File: src/rtl/mem_bus_arbiter_if.sv
// CPU-side request/response ports and the shared ROM/RAM bus of the memory arbiter.
interface mem_bus_arbiter_if;
  localparam int unsigned ADDR_W = 13;
  localparam int unsigned DATA_W = 8;

  // Instruction-fetch port
  logic              if_req;
  logic [ADDR_W-1:0] if_addr;
  logic [DATA_W-1:0] if_rdata;
  logic              if_ack;

  // Load/store data port
  logic              d_req;
  logic              d_we;
  logic [ADDR_W-1:0] d_addr;
  logic [DATA_W-1:0] d_wdata;
  logic [DATA_W-1:0] d_rdata;
  logic              d_ack;
  logic              d_err;

  // Shared memory bus
  logic [ADDR_W-1:0] mem_addr;
  logic [DATA_W-1:0] mem_wdata;
  logic [DATA_W-1:0] mem_rdata;
  logic              rom_rd;
  logic              ram_rd;
  logic              ram_wr;
  logic              busy;

  // Arbiter view
  modport slave (
    input  if_req, if_addr, d_req, d_we, d_addr, d_wdata, mem_rdata,
    output if_rdata, if_ack, d_rdata, d_ack, d_err,
           mem_addr, mem_wdata, rom_rd, ram_rd, ram_wr, busy
  );

  // CPU / memory-model view
  modport master (
    output if_req, if_addr, d_req, d_we, d_addr, d_wdata, mem_rdata,
    input  if_rdata, if_ack, d_rdata, d_ack, d_err,
           mem_addr, mem_wdata, rom_rd, ram_rd, ram_wr, busy
  );
endinterface

File: src/rtl/mem_bus_arbiter.sv
// Round-robin arbiter sharing the 13-bit ROM/RAM bus between fetch and data ports,
// with fixed per-region wait states and a one-cycle ack pulse per access.
module mem_bus_arbiter #(
  parameter int unsigned ROM_WAIT = 2,
  parameter int unsigned RAM_WAIT = 1
) (
  input  logic             clk,
  input  logic             rst_n,
  mem_bus_arbiter_if.slave bus
);

  localparam int unsigned ADDR_W = 13;
  localparam int unsigned DATA_W = 8;
  localparam int unsigned CNT_W  = 4;
  localparam logic [CNT_W-1:0] ROM_CNT = CNT_W'(ROM_WAIT - 1);
  localparam logic [CNT_W-1:0] RAM_CNT = CNT_W'(RAM_WAIT - 1);

  typedef enum logic [1:0] {IDLE, ACCESS, ERR} state_e;
  typedef enum logic {OWN_FETCH, OWN_DATA} owner_e;

  state_e            state_q, state_d;
  logic [CNT_W-1:0]  cnt_q, cnt_d;
  owner_e            owner_q, owner_d;
  owner_e            last_grant_q, last_grant_d;
  logic [ADDR_W-1:0] mem_addr_q, mem_addr_d;
  logic [DATA_W-1:0] mem_wdata_q, mem_wdata_d;
  logic [DATA_W-1:0] if_rdata_q, if_rdata_d;
  logic [DATA_W-1:0] d_rdata_q, d_rdata_d;
  logic              rom_rd_q, rom_rd_d;
  logic              ram_rd_q, ram_rd_d;
  logic              ram_wr_q, ram_wr_d;
  logic              if_ack_q, if_ack_d;
  logic              d_ack_q, d_ack_d;
  logic              d_err_q, d_err_d;
  logic              busy_q, busy_d;

  logic              if_req_c;
  logic              d_req_c;
  logic              grant_c;
  logic              grant_d_c;
  logic [ADDR_W-1:0] gnt_addr_c;
  logic              gnt_ram_c;

  // Eligible requests (a port is masked in its own ack cycle) and round-robin pick
  always_comb begin
    if_req_c   = bus.if_req & ~if_ack_q;
    d_req_c    = bus.d_req & ~d_ack_q;
    grant_c    = if_req_c | d_req_c;
    grant_d_c  = d_req_c & (~if_req_c | (last_grant_q == OWN_FETCH));
    gnt_addr_c = grant_d_c ? bus.d_addr : bus.if_addr;
    gnt_ram_c  = (gnt_addr_c[12:11] == 2'b11);
  end

  // Next-state and registered-output logic
  always_comb begin
    state_d      = state_q;
    cnt_d        = cnt_q;
    owner_d      = owner_q;
    last_grant_d = last_grant_q;
    mem_addr_d   = mem_addr_q;
    mem_wdata_d  = mem_wdata_q;
    if_rdata_d   = if_rdata_q;
    d_rdata_d    = d_rdata_q;
    rom_rd_d     = 1'b0;
    ram_rd_d     = 1'b0;
    ram_wr_d     = 1'b0;
    if_ack_d     = 1'b0;
    d_ack_d      = 1'b0;
    d_err_d      = 1'b0;

    case (state_q)
      IDLE: begin
        if (grant_c) begin
          mem_addr_d   = gnt_addr_c;
          owner_d      = grant_d_c ? OWN_DATA : OWN_FETCH;
          last_grant_d = grant_d_c ? OWN_DATA : OWN_FETCH;
          if (grant_d_c) begin
            mem_wdata_d = bus.d_wdata;
          end
          if (grant_d_c && bus.d_we && !gnt_ram_c) begin
            // ROM is read-only: reject without touching the bus
            state_d = ERR;
            d_ack_d = 1'b1;
            d_err_d = 1'b1;
          end else begin
            state_d = ACCESS;
            cnt_d   = gnt_ram_c ? RAM_CNT : ROM_CNT;
            if (!gnt_ram_c) begin
              rom_rd_d = 1'b1;
            end else if (grant_d_c && bus.d_we) begin
              ram_wr_d = 1'b1;
            end else begin
              ram_rd_d = 1'b1;
            end
          end
        end
      end
      ACCESS: begin
        if (cnt_q != '0) begin
          cnt_d    = cnt_q - CNT_W'(1);
          rom_rd_d = rom_rd_q;
          ram_rd_d = ram_rd_q;
          ram_wr_d = ram_wr_q;
        end else begin
          state_d = IDLE;
          if (owner_q == OWN_DATA) begin
            d_ack_d = 1'b1;
            if (!ram_wr_q) begin
              d_rdata_d = bus.mem_rdata;
            end
          end else begin
            if_ack_d   = 1'b1;
            if_rdata_d = bus.mem_rdata;
          end
        end
      end
      ERR: begin
        state_d = IDLE;
      end
      default: begin
        state_d = IDLE;
      end
    endcase

    // busy also spans the ack/turnaround cycle
    busy_d = (state_d != IDLE) | if_ack_d | d_ack_d;
  end

  // State and output registers
  always_ff @(posedge clk or negedge rst_n) begin
    if (!rst_n) begin
      state_q      <= IDLE;
      cnt_q        <= '0;
      owner_q      <= OWN_FETCH;
      last_grant_q <= OWN_FETCH;
      mem_addr_q   <= '0;
      mem_wdata_q  <= '0;
      if_rdata_q   <= '0;
      d_rdata_q    <= '0;
      rom_rd_q     <= 1'b0;
      ram_rd_q     <= 1'b0;
      ram_wr_q     <= 1'b0;
      if_ack_q     <= 1'b0;
      d_ack_q      <= 1'b0;
      d_err_q      <= 1'b0;
      busy_q       <= 1'b0;
    end else begin
      state_q      <= state_d;
      cnt_q        <= cnt_d;
      owner_q      <= owner_d;
      last_grant_q <= last_grant_d;
      mem_addr_q   <= mem_addr_d;
      mem_wdata_q  <= mem_wdata_d;
      if_rdata_q   <= if_rdata_d;
      d_rdata_q    <= d_rdata_d;
      rom_rd_q     <= rom_rd_d;
      ram_rd_q     <= ram_rd_d;
      ram_wr_q     <= ram_wr_d;
      if_ack_q     <= if_ack_d;
      d_ack_q      <= d_ack_d;
      d_err_q      <= d_err_d;
      busy_q       <= busy_d;
    end
  end

  assign bus.mem_addr  = mem_addr_q;
  assign bus.mem_wdata = mem_wdata_q;
  assign bus.if_rdata  = if_rdata_q;
  assign bus.d_rdata   = d_rdata_q;
  assign bus.rom_rd    = rom_rd_q;
  assign bus.ram_rd    = ram_rd_q;
  assign bus.ram_wr    = ram_wr_q;
  assign bus.if_ack    = if_ack_q;
  assign bus.d_ack     = d_ack_q;
  assign bus.d_err     = d_err_q;
  assign bus.busy      = busy_q;

endmodule

File: src/flat_wrapper.sv
// flat-port wrapper written by rule: the top's interface ports become plain ports
module mem_bus_arbiter_flat 
#(
  parameter int unsigned ROM_WAIT = 2,
  parameter int unsigned RAM_WAIT = 1
)
  (clk, rst_n, bus_if_req, bus_if_addr, bus_d_req, bus_d_we, bus_d_addr, bus_d_wdata, bus_mem_rdata, bus_if_rdata, bus_if_ack, bus_d_rdata, bus_d_ack, bus_d_err, bus_mem_addr, bus_mem_wdata, bus_rom_rd, bus_ram_rd, bus_ram_wr, bus_busy);
  mem_bus_arbiter_if bus_i ();
  input  logic clk;
  input  logic rst_n;
  input wire logic [$bits(bus_i.if_req)-1:0] bus_if_req;
  input wire logic [$bits(bus_i.if_addr)-1:0] bus_if_addr;
  input wire logic [$bits(bus_i.d_req)-1:0] bus_d_req;
  input wire logic [$bits(bus_i.d_we)-1:0] bus_d_we;
  input wire logic [$bits(bus_i.d_addr)-1:0] bus_d_addr;
  input wire logic [$bits(bus_i.d_wdata)-1:0] bus_d_wdata;
  input wire logic [$bits(bus_i.mem_rdata)-1:0] bus_mem_rdata;
  output wire logic [$bits(bus_i.if_rdata)-1:0] bus_if_rdata;
  output wire logic [$bits(bus_i.if_ack)-1:0] bus_if_ack;
  output wire logic [$bits(bus_i.d_rdata)-1:0] bus_d_rdata;
  output wire logic [$bits(bus_i.d_ack)-1:0] bus_d_ack;
  output wire logic [$bits(bus_i.d_err)-1:0] bus_d_err;
  output wire logic [$bits(bus_i.mem_addr)-1:0] bus_mem_addr;
  output wire logic [$bits(bus_i.mem_wdata)-1:0] bus_mem_wdata;
  output wire logic [$bits(bus_i.rom_rd)-1:0] bus_rom_rd;
  output wire logic [$bits(bus_i.ram_rd)-1:0] bus_ram_rd;
  output wire logic [$bits(bus_i.ram_wr)-1:0] bus_ram_wr;
  output wire logic [$bits(bus_i.busy)-1:0] bus_busy;
  assign bus_i.if_req = bus_if_req;
  assign bus_i.if_addr = bus_if_addr;
  assign bus_i.d_req = bus_d_req;
  assign bus_i.d_we = bus_d_we;
  assign bus_i.d_addr = bus_d_addr;
  assign bus_i.d_wdata = bus_d_wdata;
  assign bus_i.mem_rdata = bus_mem_rdata;
  assign bus_if_rdata = bus_i.if_rdata;
  assign bus_if_ack = bus_i.if_ack;
  assign bus_d_rdata = bus_i.d_rdata;
  assign bus_d_ack = bus_i.d_ack;
  assign bus_d_err = bus_i.d_err;
  assign bus_mem_addr = bus_i.mem_addr;
  assign bus_mem_wdata = bus_i.mem_wdata;
  assign bus_rom_rd = bus_i.rom_rd;
  assign bus_ram_rd = bus_i.ram_rd;
  assign bus_ram_wr = bus_i.ram_wr;
  assign bus_busy = bus_i.busy;
  mem_bus_arbiter #(.ROM_WAIT(ROM_WAIT), .RAM_WAIT(RAM_WAIT)) u_core (.clk(clk), .rst_n(rst_n), .bus(bus_i));
endmodule
File: config.mk
export PLATFORM = asap7
export DESIGN_NAME = mem_bus_arbiter_flat
export DESIGN_NICKNAME = d
export VERILOG_FILES = /design/src/rtl/mem_bus_arbiter_if.sv /design/src/rtl/mem_bus_arbiter.sv /design/src/flat_wrapper.sv
export SDC_FILE = /design/constraint.sdc
export NUM_CORES = 1
export LEC_CHECK = 0
export ABC_AREA = 1
export BUFFER_PORTS_ARGS = -buffer_cell BUFx2_ASAP7_75t_R
export CELL_PAD_IN_SITES_DETAIL_PLACEMENT = 1
export CELL_PAD_IN_SITES_GLOBAL_PLACEMENT = 2
export CORE_MARGIN = 1
export CORE_UTILIZATION = 33
export CORNER = BC
export DETAILED_ROUTE_END_ITERATION = 6
export PLACE_DENSITY_LB_ADDON = 0.1
export SLEW_MARGIN = 20
export SYNTH_ARGS = -nofsm -noshare
export SYNTH_HDL_FRONTEND = slang
export SYNTH_SLANG_ARGS = --single-unit
File: constraint.sdc
# times in ps, capacitances in fF
create_clock -name clk -period 250 [get_ports clk]
set_input_delay 37.5 -clock clk [delete_from_list [all_inputs] [get_ports clk]]
set_output_delay 37.5 -clock clk [all_outputs]
set_load 5 [all_outputs]
==> results of run 1 <==
[flip-flops by register name, summed over array words and instances (netlist names)]
register,count
u_core.bus.if_ack,1
u_core.owner_q,1
u_core.bus.if_rdata,8
u_core.bus.mem_addr,13
u_core.bus.busy,1
u_core.bus.ram_rd,1
u_core.state_q,1
u_core.bus.d_rdata,8
u_core.bus.ram_wr,1
u_core.bus.mem_wdata,8
u_core.bus.d_ack,1
u_core.bus.d_err,1
u_core.cnt_q,4
u_core.bus.rom_rd,1
[path summary, 6_finish.rpt]
| path | from | end | cells after the start |
|---|---|---|---|
| setup / recovery | u_core.owner_q$_DFFE_PN0P_ | u_core.cnt_q[3]$_DFFE_PN0P_ | 7 |
| hold / removal | bus_mem_rdata[7] | u_core.bus.d_rdata[7]$_DFFE_PN0P_ | 3 |
| setup reg to reg | u_core.owner_q$_DFFE_PN0P_ | u_core.cnt_q[3]$_DFFE_PN0P_ | 7 |
| hold reg to reg | u_core.bus.d_rdata[6]$_DFFE_PN0P_ | u_core.bus.d_rdata[6]$_DFFE_PN0P_ | 1 |
| max in group asynchronous | rst_n | u_core.bus.mem_addr[0]$_DFFE_PN0P_ | 1 |
| min in group asynchronous | rst_n | u_core.bus.mem_addr[2]$_DFFE_PN0P_ | 1 |
[synth_stat cells (2+ instances only)]
master and count:
NAND3x1 2, NAND2x1 22, INVx1 51, BUFx4f 2, NOR2x1 8, AND3x1 18, DFFASRHQNx1 50, BUFx2 7
AND2x2 5, INVx2 2, AO21x1 41, OAI21x1 20, AOI21x1 6, OA21x2 11
[per-layer routing]
metal | track usage, % | up-vias
M6 | 0 | 0
M7 | 0 | -
M3 | 12.7 | 145
M5 | 2.83 | 0
M2 | 14.2 | 1473
M4 | 2.58 | 57
M1 | - | 1039
[through the flow]
stage	cells	hold slack [ps]	total power, uW	worst slack (ps)
after global placement	465	37.9	1570	42.3
after CTS	473	3.68	1750	34.2
after detailed placement	465	38.3	1580	40.5
final	473	4.41	1730	33.0
after floorplan	302	20.6	1340	48.1
after global routing	473	1.32	1800	22.4
[worst min-delay path: cells and delay by family]
family          cells  cell delay (ps)
compound gates      1                6
buf+inv             1               12
simple gates        1                9
[cells by family after synthesis]
family | Yosys count
compound gates | 82
buf+inv | 63
simple gates | 57
flops | 50
other cells | 1
[report_power, final]
| group | internal [uW] | switching, uW | total [uW] |
|---|---|---|---|
| Clock | 75.5 | 100 | 176 |
| Combinational | 382 | 608 | 990 |
| Sequential | 492 | 75.6 | 567 |
[cell usage in the layout (no fill, tap or decap)]
| cell | synthesis | layout |
|---|---|---|
| BUFx2 | 7 | 95 |
| INVx1 | 51 | 51 |
| DFFASRHQNx1 | 50 | 50 |
| TIEHIx1 | 1 | 50 |
| AO21x1 | 41 | 41 |
| NAND2x1 | 22 | 22 |
| OAI21x1 | 20 | 20 |
| AND3x1 | 18 | 18 |
| OA21x2 | 11 | 11 |
| NOR2x1 | 8 | 8 |
| BUFx3 | 1 | 7 |
| AOI21x1 | 6 | 6 |
| AND2x2 | 5 | 5 |
| INVx2 | 2 | 2 |
| NAND3x1 | 2 | 2 |
| NOR2x2 | 1 | 1 |
| AOI22x1 | 1 | 1 |
| AO22x1 | 1 | 1 |
| OAI22x1 | 1 | 1 |
| OR4x1 | 1 | 1 |
| AO32x1 | 1 | 1 |
| BUFx8 | 0 | 1 |
| INVx4 | 0 | 1 |
| BUFx12 | 0 | 1 |
[final cells by class]
type                            instances  area, sq um  area share [%]
Tap cell                               76         2.22            4.69
Timing Repair Buffer                   97         7.17            15.2
Inverter                               53         2.35            4.97
Clock inverter                          1       0.0875           0.185
Clock buffer                            7        0.773            1.64
Tie cell                               50         2.19            4.63
Sequential cell                        50         19.0            40.1
Multi-Input combinational cell        139         13.5            28.6
==> impl_metrics.csv, run 1 <==
group,metric,value,unit
synthesis,ys_ff_latch,50,
detailed_routing,wl_m2,323,um
setup_path,cp.buffers_inverters,1,
detailed_routing,drc,0,
timing,timing.fmax,4610,MHz
synthesis,synth_compound_area_share,23.2,%
floorplan,start_util,33.5,%
setup_path,crit_family,"compound AO/OA/AOI/OAI gates",
clock_tree,clk_latency,43,ps
placement,port_buffers,90,
floorplan,ios,91,
detailed_routing,m4_length,61,um
setup_path,critPathKind,"register to register",
setup_path,crit_path_start_kind,"register",
floorplan,coreArea,106,sq um
min_path,hold_path.class,"input pin to register",
clock_tree,clockBufferDepth,2,
setup_path,crit_path_end_kind,"register",
global_routing,grt_usage,6.55,%
power,peakVddDrop,0.00877,V
timing,tightest_slew,164,ps
setup_path,cp_max_fo,7,
clock_tree,cts_sinks,50,
synthesis,synth_top_area_share,53.1,%
synthesis,synthAdderAreaFrac,0,%
synthesis,yosys.area.top_type,"DFFASRHQNx1",
detailed_routing,wl_m3,373,um
floorplan,die_y,12.4,um
synthesis,synth_xor_area_share,0,%
timing,min_period,217,ps
finish,num-fill-cells,736,
timing,tns,0,ps
timing,hold_viol,0,
detailed_routing,drt_iter0_markers,59,
setup_path,crit_chain,"INVx2 > AOI21x1 > NAND2x1 > NAND2x1 > AOI21x1 > NOR2x2 > OAI21x1",
clock_tree,cts_htree_levels,2,
clock_tree,cts_tree,"built",
setup_path,required,279,ps
setup_path,slowest_delay,65,ps
detailed_routing,vias_per_cell,5.74,
floorplan,die_x,12.4,um
timing,slew_headroom,48.8,%
setup_path,crit_slowest_cell,"DFFASRHQNx1",
power,p_leak,0.0203,uW
placement,gp_congestion,0.521,
setup_path,reg2reg_setup_slack,33,ps
clock_tree,clock-root-buffer,"BUFx2",
placement,dp_hpwl,629,um
global_routing,grt_max_degree,51,
synthesis,synth_async_sr_flop_share,100,%
synthesis,syn_avg_cell_area,0.141,sq um
clock_tree,ctsHoldBuffers,0,
synthesis,syn-instance-count,253,
detailed_routing,via_count,2714,
synthesis,syn_area,35.7,sq um
clock_tree,postCtsSetupRepairBufs,0,
timing,slew_viol_final,0,
clock_tree,cts_resized,0,
global_routing,gr-total-overflow,0,
synthesis,synth_comb_area_leader,"compound AO/OA/AOI/OAI gates",
global_routing,first_global_vias,2755,
detailed_routing,ant_nets,0,
floorplan,rows,38,
timing,fin_skew,4.53,ps
timing,rsz0062_at_grt,"false",
finish,drive_gt1_share,31.2,%
clock_tree,cts_made_buffers,5,
synthesis,synthSimpleGateAreaFrac,14.6,%
detailed_routing,drt-pass1-iter-count,3,
setup_path,worstPathArrival,246,ps
synthesis,synth_area_leaders,"DFFASRHQNx1 (53%), AO21x1 (10%), OAI21x1 (6.5%)",
outcome,status,"finished clean",
floorplan,die_area,154,sq um
clock_tree,clk_pin_slew_worst_paths,35,ps
job,drv_cap,0,
power,power_density,36700,mW/mm^2
synthesis,synth_cell_types,22,
synthesis,synth.yosys.warnings,1,
synthesis,ys.flop_type,"DFFASRHQNx1",
finish,n_antenna_cell,0,
detailed_routing,post_drt_wl_per_cell,1.73,um
detailed_routing,routed_wl,816,um
finish,finish.utilization,44.4,%
detailed_routing,route.top_layer_used,"M5",
finish,fin_area,47.2,sq um
synthesis,synth_seq_area_share,53.1,%
global_routing,grt_pass1_wl,1290,um
finish,synthToLayoutAreaGrowth,32.4,%
placement,placed_area,46.4,sq um
timing,finalSetupViolCount,0,
finish,nets,443,
timing,period_share,86.8,%
Power figures use the tool's default switching activity.
==> run 2, diff against run 1 <==
Settings changed: ABC_AREA 1 to 0.
==> impl_metrics.csv, run 2 <==
group,metric,value,unit
power,p_leak,0.0202,uW
synthesis,synth_area_leaders,"DFFASRHQNx1 (53%), INVx1 (7.6%), AO21x1 (6.5%)",
setup_path,required,280,ps
min_path,min_from,"bus_mem_rdata[4]",
finish,fin_area,46.9,sq um
placement,placed_area,46.0,sq um
power,switchingPower,765,uW
min_path,hold_depth,2,
setup_path,critPathKind,"register to register",
placement,dp_hpwl,600,um
synthesis,ys_ff_latch,50,
placement,port_buffers,90,
min_path,hold_path.class,"input pin to register",
timing,slew_headroom,46.2,%
clock_tree,clk_latency,41,ps
finish,final_cells,473,
detailed_routing,vias_per_cell,5.56,
clock_tree,cts_sinks,50,
synthesis,synth_common_cells,"INVx1 (63), DFFASRHQNx1 (50), AO21x1 (27)",
setup_path,reg2reg_from,"u_core.cnt_q[0]$_DFFE_PN0P_",
detailed_routing,post_drt_wl_per_cell,1.66,um
floorplan,die_y,12.5,um
global_routing,grt_max_degree,51,
timing,rsz0062_at_grt,"false",
finish,nets,443,
timing,tns,0,ps
synthesis,yosys.area.top_type,"DFFASRHQNx1",
finish,largest_reg_flops,13,
clock_tree,clockBufferDepth,2,
timing,tightest_slew,172,ps
clock_tree,cts_made_buffers,5,
setup_path,crit_path_end_kind,"register",
synthesis,syn_area,36.1,sq um
clock_tree,postCtsSetupRepairBufs,0,
global_routing,first_global_vias,2708,
clock_tree,clock-root-buffer,"BUFx2",
placement,place_inst,465,
timing,period_share,76.8,%
detailed_routing,ant_nets,0,
timing,fin_skew,3.97,ps
timing,finalSetupViolCount,0,
clock_tree,clk_pin_slew_worst_paths,34,ps
clock_tree,ctsHoldBuffers,0,
setup_path,crit_slowest_cell,"DFFASRHQNx1",
synthesis,syn-instance-count,257,
setup_path,r2r_end,"u_core.bus.d_rdata[3]$_DFFE_PN0P_",
outcome,status,"finished clean",
floorplan,ios,91,
timing,hold_viol,0,
job,drv_cap,0,
finish,num-fill-cells,758,
finish,layout_common_cells,"BUFx2 (96), INVx1 (63), DFFASRHQNx1 (50), TIEHIx1 (50), AO21x1 (27)",
detailed_routing,drc,0,
synthesis,synth.yosys.warnings,1,
finish,final_common_cell,"BUFx2",
synthesis,synth_seq_area_share,52.5,%
detailed_routing,drt-pass1-iter-count,2,
global_routing,grt_usage,6.22,%
power,power_density,36500,mW/mm^2
floorplan,rows,38,
detailed_routing,drt_iter0_markers,101,
finish,n_antenna_cell,0,
clock_tree,cts_tree,"built",
min_path,min_to,"u_core.bus.if_rdata[4]$_DFFE_PN0P_",
finish,synthToLayoutAreaGrowth,29.8,%
synthesis,ys.flop_type,"DFFASRHQNx1",
power,power_frac_comb,54.3,%
power,p_int,947,uW
setup_path,worstRegToRegCells,4,
clock_tree,cts_htree_levels,2,
setup_path,cp_max_fo,16,
setup_path,worstPathArrival,222,ps
setup_path,reg2reg_setup_slack,58,ps
finish,drive_gt1_share,33.0,%
placement,gp_congestion,0.503,
power,netSwitchingFraction,44.7,%
setup_path,crit_path_start_kind,"register",
setup_path,slowest_delay,63,ps
power,power,1710,uW
clock_tree,cts_resized,0,
timing,timing.fmax,5210,MHz
global_routing,gr-total-overflow,0,
floorplan,die_area,155,sq um
detailed_routing,via_count,2629,
floorplan,coreArea,107,sq um
detailed_routing,routed_wl,786,um
synthesis,synth.most_common_cell,"INVx1",
floorplan,start_util,33.8,%
timing,min_period,192,ps
synthesis,syn_avg_cell_area,0.140,sq um
timing,slew_viol_final,0,
power,clkPwrFrac,10.1,%
synthesis,synth_cell_types,26,
synthesis,synth_async_sr_flop_share,100,%
floorplan,die_x,12.5,um
global_routing,grt_pass1_wl,1240,um
power,peakVddDrop,0.0105,V
synthesis,synth_top_area_share,52.5,%
setup_path,crit_chain,"AND4x2 > AND4x1 > BUFx3 > AO21x2",
power,pwr-share-seq,35.6,%
==> run 2: changes by cell type after synthesis, moves of 4 or more <==
cell	before	now
BUFx6f	0	4
OA211x2	0	14
OA21x2	11	4
BUFx2	7	3
AO21x1	41	27
AND3x1	18	3
INVx1	51	63
AOI21x1	6	15
NOR2x1	8	26
OAI21x1	20	2
==> run 2: worst max-delay path, delay by kind of cell, from the launching register on <==
family | cells | cell delay [ps]
DFF | 1 | 63
buffers and inverters | 1 | 25
and+or+nand+nor | 2 | 63
AOI/OAI and AO/OA | 1 | 22
==> run 2: layer usage <==
metal	track usage [%]	up-vias	wire length [um]
M5	2.52	0	52
M6	0	0	0
M4	2.46	55	76
M7	0	-	0
M2	13.3	1405	293
M1	-	1026	-
M3	12.3	143	364
==> run 2: final cells by class <==
cell class | instances | area, sq um | share of cell area [%]
clock buffers | 8 | 0.846 | 1.80
flip-flops and latches | 50 | 19.0 | 40.4
multi-input cells | 132 | 13.0 | 27.7
repair buffers | 94 | 6.91 | 14.7
tie cells | 50 | 2.19 | 4.67
well taps | 76 | 2.22 | 4.73
inverters | 63 | 2.76 | 5.88
==> run 2: cells by family after synthesis <==
group	synth area share (%)
other cells	0.121
buf+inv	11.4
compound gates	20.4
simple gates	15.5
flops	52.5
==> run 2: power by group through the flow <==
stage               clock (uW)  combinational (uW)  sequential, uW
finish                     173                 930             609
global route               185                 974             621
detailed placement           0                 939             621
floorplan                    0                 765             602
global placement             0                 932             619
CTS                        178                 941             611
==> run 2: how the worst max path moves through the flow <==
stage,to,slack (ps),start
5_1_grt,u_core.bus.mem_addr[5]$_DFFE_PN0P_,53,u_core.bus.d_ack$_DFF_PN0_
3_3_place_gp,u_core.bus.d_rdata[3]$_DFFE_PN0P_,65,u_core.cnt_q[0]$_DFFE_PN0P_
2_1_floorplan,u_core.bus.mem_wdata[7]$_DFFE_PN0P_,69,u_core.bus.if_ack$_DFF_PN0_
3_5_place_dp,u_core.bus.d_rdata[3]$_DFFE_PN0P_,64,u_core.cnt_q[0]$_DFFE_PN0P_
6_report,u_core.bus.d_rdata[3]$_DFFE_PN0P_,58,u_core.cnt_q[0]$_DFFE_PN0P_
4_1_cts,u_core.bus.d_rdata[3]$_DFFE_PN0P_,59,u_core.cnt_q[0]$_DFFE_PN0P_
==> run 2: metrics by stage <==
| stage | setup slack [ps] | util, % | hold slack, ps |
|---|---|---|---|
| 6_report | 57.9 | 43.8 | 4.95 |
| 5_1_grt | 53.0 | 43.8 | 2.13 |
| 4_1_cts | 59.2 | 43.8 | 3.31 |
| 3_5_place_dp | 64.4 | 43.0 | 38.9 |
| 3_3_place_gp | 65.0 | 43.0 | 38.5 |
| 2_1_floorplan | 69.3 | - | 20.6 |
